File: config.mk
export PLATFORM = asap7
export DESIGN_NAME = det_event_counter
export DESIGN_NICKNAME = d
export VERILOG_FILES = /design/src/rtl/det_event_counter.sv
export SDC_FILE = /design/constraint.sdc
export NUM_CORES = 1
export LEC_CHECK = 0
export BUFFER_PORTS_ARGS = -buffer_cell BUFx4_ASAP7_75t_R
export CORE_AREA = 1 1 6.5 5.4
export CORNER = BC
export DETAILED_ROUTE_END_ITERATION = 10
export DIE_AREA = 0 0 7.5 6.4
export MAX_ROUTING_LAYER = M5
export PLACE_DENSITY = 0.71
export REMOVE_ABC_BUFFERS = 1
export SLEW_MARGIN = 20
export SYNTH_ARGS = -nofsm -noshare
export SYNTH_HDL_FRONTEND = slang
export SYNTH_SLANG_ARGS = --single-unit
File: constraint.sdc
# times in ps, capacitances in fF
create_clock -name clk -period 180 [get_ports clk]
set_input_delay 36 -clock clk [delete_from_list [all_inputs] [get_ports clk]]
set_output_delay 36 -clock clk [all_outputs]
set_load 2 [all_outputs]
File: src/rtl/det_event_counter.sv
// rtl/det_event_counter.sv - edge-to-event converter with BCD event count and LED stretcher
// Turns detector level rises into one-cycle events, counts them 00-99 in BCD, stretches them onto an LED.
module det_event_counter #(
  parameter int STRETCH = 4
) (
  input  logic       clk,
  input  logic       rst,
  input  logic       en,
  input  logic       clr,
  input  logic       det_in,
  output logic       det_pulse,
  output logic [3:0] count_ones,
  output logic [3:0] count_tens,
  output logic       overflow,
  output logic       led
);

  localparam int SW = $clog2(STRETCH + 1);
  localparam logic [SW-1:0] SLOAD = SW'(STRETCH);

  typedef enum logic {IDLE, HOLD} state_t;

  state_t          state, state_nxt;
  logic [SW-1:0]   scnt, scnt_nxt;
  logic            det_q;
  logic            ev;

  assign ev = en & det_in & ~det_q;

  // det_q tracks det_in through clr so a level held across clr cannot fake a new rise
  always_ff @(posedge clk) begin
    if (rst) det_q <= 1'b0;
    else     det_q <= det_in;
  end

  always_ff @(posedge clk) begin
    if (rst || clr) begin
      det_pulse  <= 1'b0;
      count_ones <= 4'd0;
      count_tens <= 4'd0;
      overflow   <= 1'b0;
    end else if (ev) begin
      det_pulse <= 1'b1;
      if (count_ones == 4'd9) begin
        count_ones <= 4'd0;
        if (count_tens == 4'd9) begin
          count_tens <= 4'd0;
          overflow   <= 1'b1;
        end else begin
          count_tens <= count_tens + 4'd1;
        end
      end else begin
        count_ones <= count_ones + 4'd1;
      end
    end else begin
      det_pulse <= 1'b0;
    end
  end

  always_ff @(posedge clk) begin
    if (rst || clr) begin
      state <= IDLE;
      scnt  <= '0;
    end else begin
      state <= state_nxt;
      scnt  <= scnt_nxt;
    end
  end

  always_comb begin
    state_nxt = state;
    scnt_nxt  = scnt;
    case (state)
      IDLE: begin
        if (ev) begin
          state_nxt = HOLD;
          scnt_nxt  = SLOAD;
        end
      end
      HOLD: begin
        if (ev) begin
          scnt_nxt = SLOAD;
        end else begin
          scnt_nxt = scnt - SW'(1);
          if (scnt == SW'(1)) state_nxt = IDLE;
        end
      end
      default: begin
        state_nxt = IDLE;
        scnt_nxt  = '0;
      end
    endcase
  end

  always_comb begin
    led = (scnt != '0);
  end

endmodule

# After elaboration in Yosys (flattened, before gate mapping)
# Index checks and enable logic that the tools add are counted.
# W data, S select, Z words.
# word_totals
ff_bits	15
input_bits	5
output_inout_bits	11
wordCells	31
# classes
add_sub_neg	3
eq_ne	4
mux	9
bitwise	4
reduce_logical	4
# ops
cell	count
$add A4 B1 Y4 const B	2
$eq A4 B4 Y1 const B	2
$mux W4	2
$mux W3	2
$pmux W3 S2	1
$eq A3 B1 Y1 const B	1
$mux W1	3
$reduce_and A3 Y1	1
$reduce_bool A3 Y1	1
$sub A3 B1 Y3 const B	1
$and A1 B1 Y1	2
$ne A2 B2 Y1 const B	1
$not A1 Y1	2
$pmux W1 S2	1
$reduce_and A2 Y1	1
$logic_or A1 B1 Y1	1

# Logic depth before layout (Yosys ltp)
# Gate-level depths: netlist (run 1).
# depth
word_depth	4
ltp_mapped	4
depth_no_buf	4

# Least setup slack after synthesis (run 1)
# Ideal clock, no wire load.
# synth_timing
path_kind	reg2reg
from	register det_q
to	register count_tens[3]
setup_time_ps	15.1
t_arrival_ps	148.0
required_time_ps	164.9
setup_slack_ps	16.8
stages_incl_launch_ff	5
path_buffers	0
synth_period_minus_slack_ps	163.2
path_cell_list	DFFHQNx1 > AND3x4 > AND5x2 > AND5x2 > OA31x2
# synth_between
elab_chain_len	3
# synth_rtl
item	line	source
start: declaration	25	logic det_q;
start signal: assignment	33	else det_q <= det_in;
$not A1 Y1	28	assign ev = en & det_in & ~det_q;
$and A1 B1 Y1	28	
$reduce_and A2 Y1 (no line)	--	
end signal: assignment	50	count_tens <= count_tens + 4'd1;
end: declaration	13	output logic [3:0] count_tens,
# Every way passes these cells.
# A chain may end at the register's enable or synchronous reset.

# Worst setup path in the final report (run 1)
# layout_timing
from	register count_tens[0]
to	output port count_tens[0]
# No word-level cell between the ends.

==> results summary, run 1 <==
The cell count after synthesis is 76. The maximum number of pins on one net before global-route repair came out at 14. The final net count is 101.

The total half-perimeter wirelength after legalization and detailed placement came out at 127 um. The total of fill cells in the finished design came out at 113. The accumulated negative setup slack is 0 ps. The post-synthesis instance area came out at 10.7 um2. The total clock buffers created by CTS came out at 3. At the worst endpoint, the required time is 144 ps. The worst hold path belongs to the class input pin to register.

The final critical path time including I/O delays and setup came out at 162 ps. The post-CTS clock slew at the launch and capture registers of the worst setup and hold paths came out at about 20 ps. The number of DRC markers after the initial detailed-route iteration is 9. The number of different library cells used by synthesis comes to 23. The via count of the first global-routing pass was 675. The height of the chip came out at about 6.4 um.

The core box area is around 24 um2. The clock net in this run drives a total of 15 sinks. The clock latency at the later pin of the worst-skew pair is around 32 ps.

Traced cell by cell, the critical path runs through INVx2 > BUFx4. The first global-routing pass estimated roughly 290 um of wire. For this run, the number of standard cells in the final layout without fillers is 127. Each instance of the synthesized netlist takes up on average roughly 0.14 um2. In the layout the commonest cells are 15 x DFFHQNx1, 15 x BUFx4, 11 x INVx1, 7 x AND2x2. The longest individual stage delay on the worst path came out at between 50 and 60 ps. The multi-input gate area in the final layout is 5.58 um2.

The number of DRC violations after detailed routing came out at 0. The detailed-routing iteration count for the pre-antenna-repair pass is 2. Headroom to the max-slew limit came out at 0.804. The ratio of final minimum period to clock period came out at 0.901. The area growth from synthesis to layout came out at 27.4%. The antenna diode count came out at 0. From left edge to right edge, the die measures 7.50 um.

The core occupancy in the finished layout is 0.578. The die covers 48.0 um2. The number of instances resized during post-cts repair came out at 0. The number of vias after detailed routing came out at 680. The count of boundary I/O pins is 16. The share of the Yosys chip area taken by registers is 0.409.

Across the run, the number of max-cap violations was 0. On the final layout, the worst hold slack is 13.5 ps. Setup repair after global routing left no endpoint under its margin. CTS built an H-tree with a depth of 1. The footprint of the flip-flops and latches came out at 4.37 um2. The critical path arrival came out at 126 ps. The peak ir drop on the vdd network is 6.32 mV. The slew at the pin closest to its max-slew limit came out at 62.6 ps.

STA classifies the critical path endpoint as an output pin. By startpoint and endpoint, the worst setup path is classified as register to output pin. The TritonCTS clock tree is done.

The max-slew violation total from the final report came out at 0. Counting flops and latches in the post-synthesis netlist gives 15. After clock tree synthesis, the setup repair step added 0 buffers. The pre-CTS setup slack came out at 6.97 ps. The clock root buffer master is BUFx2.

Of all nets on the critical path, the largest fanout is 6. The number of buffers between clock root and the deepest sink came out at 2. The warning count from the yosys run is 1. STA classifies the critical path startpoint as a register. The worst clock skew is approximately 2.2 ps.

For this run the aggregate overflow at the end of global routing stands at 0. The detailed-route wire length per cell is approximately 1.4 um. The flow ran to the end, and the final reports show no timing, DRC or antenna violations.

The setup-violating endpoint count in the final report is 0. The weighted congestion at the end of routability-driven global placement came out at between 0.5 and 0.6. The share of final-layout standard cells stronger than drive strength 1 came out at 0.516. The post-cts hold buffer count is 0. Setup slack on the critical path of the routed design comes to 17.8 ps. The number of rows in the core area came out at 16. Static timing analysis puts the maximum clock frequency at 6170 MHz. The via-per-instance ratio came out at 5.35.

Across every metal layer, demand over resource in global routing totals 0.0607. The total wire length after detailed routing is 172 um. The number of buffer cells added on primary ports is 15. The final-report hold violation count came out at 0.

The power per cell area is 18400 nW/um2. In this run the static leakage power is 8.71 nW. Once detail routing completed, the nets flagged for antenna violations numbered 0.

In this run, placement finished with an instance count of 123. The initial utilization of the core area, before any placement, comes to 0.454. The critical-path cell with the highest stage delay is DFFHQNx1.
[Yosys cell counts (all sizes together)]
| master | n | area, um2 |
|---|---|---|
| DFFHQN | 15 | 4.37 |
| INV | 14 | 0.656 |
| AND2 | 7 | 0.612 |
| AND3 | 7 | 0.729 |
| OA21 | 6 | 0.612 |
| NOR2 | 4 | 0.350 |
| XNOR2 | 4 | 0.642 |
| OA211 | 3 | 0.350 |
| OR4 | 3 | 0.306 |
| AND5 | 2 | 0.583 |
| AND4 | 1 | 0.117 |
| AO21 | 1 | 0.0875 |
| AO31 | 1 | 0.233 |
| AOI211 | 1 | 0.175 |
| BUF | 1 | 0.0729 |
| NAND2 | 1 | 0.0875 |
| NAND3 | 1 | 0.160 |
| OA31 | 1 | 0.219 |
| OAI21 | 1 | 0.117 |
| OR3 | 1 | 0.0875 |
| OR5 | 1 | 0.117 |
[report_power, final]
group | total [mW] | internal [mW] | switching (mW)
Clock | 0.103 | 0.0599 | 0.0429
Combinational | 0.0191 | 0.0109 | 0.00818
Sequential | 0.129 | 0.127 | 0.00170
[critical path, delay by kind of cell, from the launching register on]
family / cells / cell delay, ps
buffers and inverters: 2 / 39
flip-flops: 1 / 54
[routing by layer]
| metal | track usage | part of all wire | wire length [um] | vias up |
|---|---|---|---|---|
| M1 | - | - | - | 296 |
| M2 | 0.123 | 0.49 | 85 | 344 |
| M3 | 0.0726 | 0.41 | 71 | 31 |
| M4 | 0.0170 | 0.058 | 10 | 9 |
| M5 | 0.0187 | 0.029 | 5 | 0 |
| M6 | - | 0 | 0 | 0 |
| M7 | - | 0 | 0 | - |
[sequential cells by signal (all words and copies together), names as in the netlist]
signal / count
scnt: 3
count_tens: 4
state: 1
det_pulse: 1
det_q: 1
overflow: 1
count_ones: 4
[kinds of logic (layout without fill, tap and decap cells)]
group                     Yosys count  in the layout  synth area share
and+or+nand+nor                    28             28             0.295
xor gates and xnor gates            4              4            0.0600
AOI/OAI and AO/OA                  14             14             0.168
DFF                                15             15             0.409
buffers and inverters              15             34            0.0682
[metrics by stage]
| stage | cell area [um2] | power [mW] |
|---|---|---|
| 3_5_place_dp | 13.2 | 0.153 |
| 5_1_grt | 13.6 | 0.257 |
| 6_report | 13.6 | 0.250 |
| 3_3_place_gp | 13.2 | 0.153 |
| 4_1_cts | 13.6 | 0.252 |
| 2_1_floorplan | 10.6 | 0.145 |
[area by class of cell]
type                            instances  area share
Tap cell                               32      0.0685
Clock buffer                            4      0.0332
Timing Repair Buffer                   16       0.119
Inverter                               14      0.0482
Sequential cell                        15       0.321
Multi-Input combinational cell         46       0.410
[final timing paths]
path / from / endpoint / slack, ps / cells after the start
worst max-delay path: count_tens[0] / count_tens[0] / 18 / 2
worst min-delay path: clr / overflow / 14 / 2
worst max register to register: det_q / count_tens[3] / 20 / 4
worst min register to register: overflow / overflow / 41 / 1
Note: power is estimated with default switching activity, not from simulation.
==> inputs of run 2 (changes only) <==
Settings changed: BUFFER_PORTS_ARGS -buffer_cell BUFx4_ASAP7_75t_R to not set, DONT_BUFFER_PORTS set to 1, PLACE_DENSITY 0.71 to not set, SLEW_MARGIN 20 to not set.
==> run 2 against run 1 <==
Effect of this change:
- setup slack got worse by 6.2 ps
- global-route usage rose by 0.22 points
- clock skew fell by 0.25 ps
- first-iteration DRC count rose to 3.0 times the previous value
- sequential share of layout area rose by 3.6 points
==> results summary, run 2 (same netlist as run 1, synthesis figures left out) <==
The number of max-cap violations was 0 (unchanged). The wire length of the first global-routing pass came out at 292 um (+0.34%). The core box area is 23.6 um2 (unchanged). The number of buffers between clock root and the deepest sink is 2 (unchanged). The share of final-layout standard cells stronger than drive strength 1 came out at 0.452 (-0.0634). The area growth from synthesis to layout is 14.6%. The maximum number of pins on one net before global-route repair is 14 (unchanged).

The first element of the critical path is count_ones[1]. The post-CTS clock slew at the launch and capture registers of the worst setup and hold paths came to 19 ps (about the same). The via-per-instance ratio is 5.76 (+7.6%). The routed length on M3 is 71 um (unchanged). The last element of the critical path is overflow. The final net count is 90 (-11%). The post-layout worst setup margin is 11.7 ps (-6.18 ps). The maximum level of the CTS H-tree came out at 1 (unchanged). Setup repair after global routing left no endpoint under its margin. In this run the critical register-to-register path is launched from count_ones[1].

The flow ran to the end, and the final reports show no timing, DRC or antenna violations. The required time of the critical path is 205 ps (+61 ps). The routed length on M4 is 15 um (+50%). The cell leakage power came out at 7.41 nW (-15%). The worst setup path is captured at a register. The setup-violating endpoint count in the final report is 0 (unchanged). The minimum hold slack is 4.06 ps (-9.47 ps). STA classifies the critical path startpoint as a register. The count of boundary I/O pins came out at 16 (unchanged). The slew at the pin closest to its max-slew limit came out at 62.2 ps (-0.374 ps). The max-slew violation total from the final report is 0 (unchanged).

The total wire length after detailed routing came out at 168 um (-2.3%). The clock latency at the later pin of the worst-skew pair was 31 ps (about the same). The global route total overflow is 0 (unchanged). The number of rows in the core area came out at 16 (unchanged). The number of vias after detailed routing came out at 668 (-1.8%). The longest individual stage delay on the worst path is 53 ps (about the same). The worst clock skew is 1.92 ps (-0.247 ps). The antenna diode count was 0 (unchanged). The global-route usage over all layers is 0.0629 (+0.00222). The slowest stage of the critical path belongs to the cell DFFHQNx1. The critical path arrival was 193 ps (+67 ps).

The chip width came out at 7.50 um (unchanged). The setup fix buffers added after clock tree synthesis is 0 (unchanged). The residual antenna-violating net count after detailed routing is 0 (unchanged). The final critical path time including I/O delays and setup came to 168 ps (+6.18 ps). The relative slew slack came out at 0.806 (+0.00117). The number of DRC markers after the initial detailed-route iteration was 27 (+18). The number of placed instances, taps included is 110 (-11%). The total clock buffers created by CTS came out at 3 (unchanged).

The post-cts hold buffer count is 2 (+2). The top cell types in the final layout, fill and taps aside, are 15 x DFFHQNx1, 11 x INVx1, 7 x AND2x2. The detailed-route wire length per cell is 1.45 um (+6.9%). The detailed-routing iteration count for the pre-antenna-repair pass was 2 (unchanged).

The total clock sinks came to 15 (unchanged). The via count of the first global-routing pass is 681 (+0.89%). The total half-perimeter wirelength after legalization and detailed placement came out at 129 um (+1.3%). The number of DRC violations after detailed routing came out at 0 (unchanged). The ratio of final minimum period to clock period came out at 0.935 (+0.0343). The startpoint identified for the worst hold timing path is det_in. The height of the chip is 6.40 um (unchanged). The overall power after layout came out at 0.210 mW (-16%). The starting utilization of the core area came out at 0.454 (unchanged). TritonCTS built the clock tree. The internal reg-to-reg setup slack came out at 12 ps (-8 ps). The weighted congestion at the end of routability-driven global placement is 0.533 (-4.2%). The M3 layer usage reported by global route is 0.0798 (+0.00726). The worst-path maximum fanout is 5 (-1). The M2 track demand over resource in global routing is 0.114 (-0.00868). The pre-CTS setup slack was 12.8 ps (+5.86 ps). The library cell used most frequently in the layout, excluding fill and tap cells, is DFFHQNx1.

The count of cells along the worst register-to-register path is 5 (+1). The power per cell area came out at 17200 nW/um2 (-6.6%). The final-report hold violation count is 0 (unchanged). The M4 usage in global routing was 0.0306 (+0.0136). The largest registers in the layout are count_ones x4, count_tens x4, scnt x3. The endpoint identified for the worst register-to-register timing path is overflow. The accumulated negative setup slack is 0 ps (unchanged). The maximum clock rate was 5940 MHz (-3.7%). The number of instances resized during post-cts repair is 0 (unchanged). The routed length on M2 came out at 73 um (-14%). CTS placed an instance of BUFx2 at the clock tree root. The class of the tightest hold or removal check is input pin to register. After global routing, the most crowded layer is M2. Walking the worst path, the cells encountered are INVx2 > OR5x1 > OR4x1 > AOI211x1 > BUFx2. The number of standard cells in the final layout excluding fillers came to 116 (-8.7%).

The number of buffer cells added on primary ports was 0 (-15). The die area is 48.0 um2 (unchanged). By startpoint and endpoint, the worst setup path is classified as register to register. The peak ir drop on the vdd network was 9.06 mV (+44%).
[run 2: worst min path at each step]
stage | endpoint | slack [ps] | cells after the start
3_3_place_gp | overflow | 32 | 1
2_1_floorplan | overflow | 31 | 1
4_1_cts | det_q | 3 | 1
3_5_place_dp | overflow | 32 | 1
6_report | det_q | 4 | 1
5_1_grt | det_q | 2 | 1
[run 2: per-stage QoR]
| stage | cell area [um2] | utilization |
|---|---|---|
| floorplan | 10.6 | - |
| global placement | 11.8 | 0.501 |
| detailed placement | 11.8 | 0.501 |
| CTS | 12.2 | 0.520 |
| global route | 12.2 | 0.520 |
| finish | 12.2 | 0.520 |
[run 2: metal layers]
metal | vias to the layer above | share of wire
M2 | 355 | 0.43
M4 | 10 | 0.089
M5 | 0 | 0.042
M6 | 0 | 0
M1 | 274 | -
M7 | - | 0
M3 | 29 | 0.42
[run 2: critical path, delay by kind of cell (launching register included)]
family | cells | cell delay [ps]
buf+inv | 2 | 23
simple gates | 2 | 75
compound gates | 1 | 11
flops | 1 | 53
[run 2: cell type report]
cell class	count	area, um2
tap	32	0.933
inverter	14	0.656
fill	138	11.3
timing repair buffer	5	0.408
clock buffer	4	0.292
multi-input combinational	46	5.58
sequential	15	4.37
[run 2: report_power, final]
group | leakage [nW] | total, mW | internal (mW) | switching [mW]
clock | 0.174 | 0.0685 | 0.0296 | 0.0389
combinational | 4.77 | 0.0131 | 0.00697 | 0.00617
sequential | 2.47 | 0.129 | 0.127 | 0.00171
==> inputs of run 3 (changes only) <==
Settings changed: CORE_AREA 1 1 6.5 5.4 to 1 1 5.6 5.8, DIE_AREA 0 0 7.5 6.4 to 0 0 6.6 6.8, PLACE_DENSITY set to 0.69, SLEW_MARGIN set to 20.
==> run 3 against run 2 <==
Effect of this change:
- non-clock buffer count shrank 1
- fmax shrank 1.4%
- sequential share of layout area grew 0.16 points
- design area shrank 0.12%
- die area shrank 6.5%
- wire length shrank 3.6%
- critical path type unchanged
- largest cell class unchanged
==> results summary, run 3 (same netlist as run 1, synthesis figures left out) <==
The run finished with clean final reports. Walking the worst path, the cells encountered are INVx2 > OR5x1 > OR4x1 > AOI211x1 > BUFx2. The relative slew slack came out at 0.804 (-0.00173). The setup-violating endpoint count in the final report came out at 0 (unchanged). The accumulated negative setup slack is 0 ps (unchanged). The residual antenna-violating net count after detailed routing was 0 (unchanged). The worst hold path terminates at det_q. The final-report hold violation count is 0 (unchanged). The number of vias after detailed routing is 673 (+0.75%). The core occupancy in the finished layout came to 0.588 (+0.0677). The number of buffers between clock root and the deepest sink is 2 (unchanged).

The fraction of power consumed by the clock network is 0.325 (about the same). The number of buffer cells added on primary ports came out at 0 (unchanged). The die area is 44.9 um2 (-6.5%). The proportion of power drawn by flip-flops and latches was 0.613 (about the same). The maximum level of the CTS H-tree came out at 1 (unchanged). In this run the most critical hold path is launched from det_in. The detailed-routing iteration count for the pre-antenna-repair pass is 2 (unchanged). The global-route usage over all layers is 0.0653 (+0.00240).

The setup fix buffers added after clock tree synthesis is 0 (unchanged). The switching fraction of total power came to 0.222 (-0.000467). The switching power total came out at 0.0466 mW (-0.29%).

The antenna diode count came out at 0 (unchanged). The maximum number of pins on one net before global-route repair came out at 14 (unchanged). The core box area is 20.8 um2 (-12%). The final critical path time including I/O delays and setup is 171 ps (+2.46 ps). The routed length on M2 came out at 68 um (-6.8%). The ratio of final minimum period to clock period came to 0.949 (+0.0137). The category of the worst setup path capture point is a register.

The count of boundary I/O pins is 16 (unchanged). The number of DRC violations after detailed routing is 0 (unchanged). The starting utilization of the core area is 0.513 (+0.0597). The routed length on M4 was 17 um (+13%). The number of rows in the core area is 17 (+1). The power per cell area came to 17200 nW/um2 (about the same). The required time of the critical path came to 204 ps (about the same).

The weighted congestion at the end of routability-driven global placement came out at 0.563 (+5.6%). The longest individual stage delay on the worst path came out at 51 ps (about the same). By startpoint and endpoint, the worst setup path is classified as register to register.

The worst setup path is launched from a register. The library cells used most frequently in the layout, excluding fill and tap cells, are 14 x DFFHQNx1, 11 x INVx1, 7 x AND2x2. The total of fill cells in the finished design came out at 114 (-17%). The number of DRC markers after the initial detailed-route iteration is 8 (-70%).

TritonCTS built the clock tree. The final net count is 89 (-1.1%). Clock tree synthesis selected as its root buffer the cell BUFx2. The overall power after layout came out at 0.210 mW (about the same). The combinational group share of total power came out at 0.062 (about the same).

The internal reg-to-reg setup slack came out at 9 ps (-2 ps). The maximum clock rate is 5850 MHz (-1.4%). The area growth from synthesis to layout is 14.5%. The detailed-route wire length per cell was 1.38 um (-4.4%). The cell leakage power came out at 7.36 nW (-0.78%). The via-per-instance ratio is 5.75 (-0.11%).

On the critical path, the stage with the largest delay is an instance of DFFHQNx2. The kind of cell with the highest combined delay on the critical path is simple AND/OR/NAND/NOR gates. In the final layout, the registers with the most flip-flops are count_ones x4, count_tens x4, scnt x3. The slew at the pin closest to its max-slew limit is 62.8 ps (+0.554 ps). The library cell used most frequently in the layout, excluding fill and tap cells, is DFFHQNx1. The footprint of the flip-flops and latches is 4.39 um2 (+0.33%). The post-CTS clock slew at the launch and capture registers of the worst setup and hold paths is 19 ps (about the same).

The startpoint of the lowest-slack register-to-register path is count_ones[1]. The share of final-layout standard cells stronger than drive strength 1 came out at 0.458 (+0.00545). The max-slew violation total from the final report came to 0 (unchanged). The total wire length after detailed routing came out at 162 um (-3.6%). The peak ir drop on the vdd network came out at 6.46 mV (-29%). The internal cell power is 0.164 mW (about the same). The total clock buffers created by CTS is 3 (unchanged). The height of the chip is 6.80 um (+6.2%). The wire length of the first global-routing pass is 275 um (-5.8%).

Setup repair after global routing left no endpoint under its margin. The tightest min-delay check is of the input pin to register type. The total clock sinks came out at 15 (unchanged). The global route total overflow came out at 0 (unchanged).

The worst hold path stage count is 1 (unchanged). The total half-perimeter wirelength after legalization and detailed placement came out at 121 um (-5.7%). The endpoint of the worst register-to-register path is overflow. The number of buffers and inverters on the critical path is 2 (unchanged).

The chip width is 6.60 um (-12%). The worst-path maximum fanout came out at 5 (unchanged). The via count of the first global-routing pass was 639 (-6.2%). The critical path arrival came out at 195 ps (+2 ps). The routed length on M3 came out at 70 um (-1.4%).

The number of max-cap violations came out at 0 (unchanged). The worst clock skew is 1.87 ps (-0.0465 ps). The multi-input gate area in the final layout came out at 5.58 um2 (unchanged). The count of cells along the worst register-to-register path came out at 5 (unchanged). The clock latency at the later pin of the worst-skew pair is 31 ps (about the same).
run 3: cell count changes in the layout (fill, tap and decap cells not counted), sizes merged:
cell / before / now
BUF: 9 / 8
run 3: stage by stage:
stage               cells  setup WS, ps  cell area [um2]  hold slack, ps
floorplan              75          16.8             10.6            31.3
global placement      111          14.8             11.8            31.7
detailed placement    111          13.1             11.8            31.8
CTS                   117          5.64             12.2            4.04
global route          117          3.49             12.2            3.24
finish                117          9.21             12.2            4.60
run 3: cell type report:
| type | count | share of cell area |
|---|---|---|
| Clock buffer | 4 | 0.0238 |
| Sequential cell | 15 | 0.359 |
| Tap cell | 34 | 0.0810 |
| Multi-Input combinational cell | 46 | 0.456 |
| Inverter | 14 | 0.0536 |
| Timing Repair Buffer | 4 | 0.0262 |
run 3: worst max path at each step:
stage	startpoint	end	slack, ps	depth (start not counted)
final	count_ones[1]	overflow	9	5
after detailed placement	det_q	count_tens[3]	13	4
after CTS	count_ones[1]	overflow	6	5
after floorplan	det_q	count_tens[3]	17	4
after global placement	det_q	count_tens[3]	15	4
after global routing	count_ones[1]	overflow	3	5
run 3: what timing repair did:
action / CTS / global route
endpoints found under the setup margin: 0 / 1
hold endpoints to repair: 1 / 0
hold buffers: 2 / 0
gates resized for setup: 0 / 1
run 3: power by group through the flow:
stage / Clock, mW / Sequential [mW] / Combinational [mW]
after global placement: 0 / 0.134 / 0.0126
after global routing: 0.0730 / 0.129 / 0.0138
after detailed placement: 0 / 0.134 / 0.0126
after floorplan: 0 / 0.133 / 0.0112
after CTS: 0.0690 / 0.129 / 0.0133
final: 0.0683 / 0.129 / 0.0131
run 3: routing by layer:
| layer | global-route usage | vias up | share of wire |
|---|---|---|---|
| M1 | - | 272 | - |
| M2 | 0.108 | 360 | 0.42 |
| M3 | 0.0921 | 32 | 0.43 |
| M4 | 0.0276 | 9 | 0.10 |
| M5 | 0.0191 | 0 | 0.031 |
| M6 | - | 0 | 0 |
| M7 | - | - | 0 |
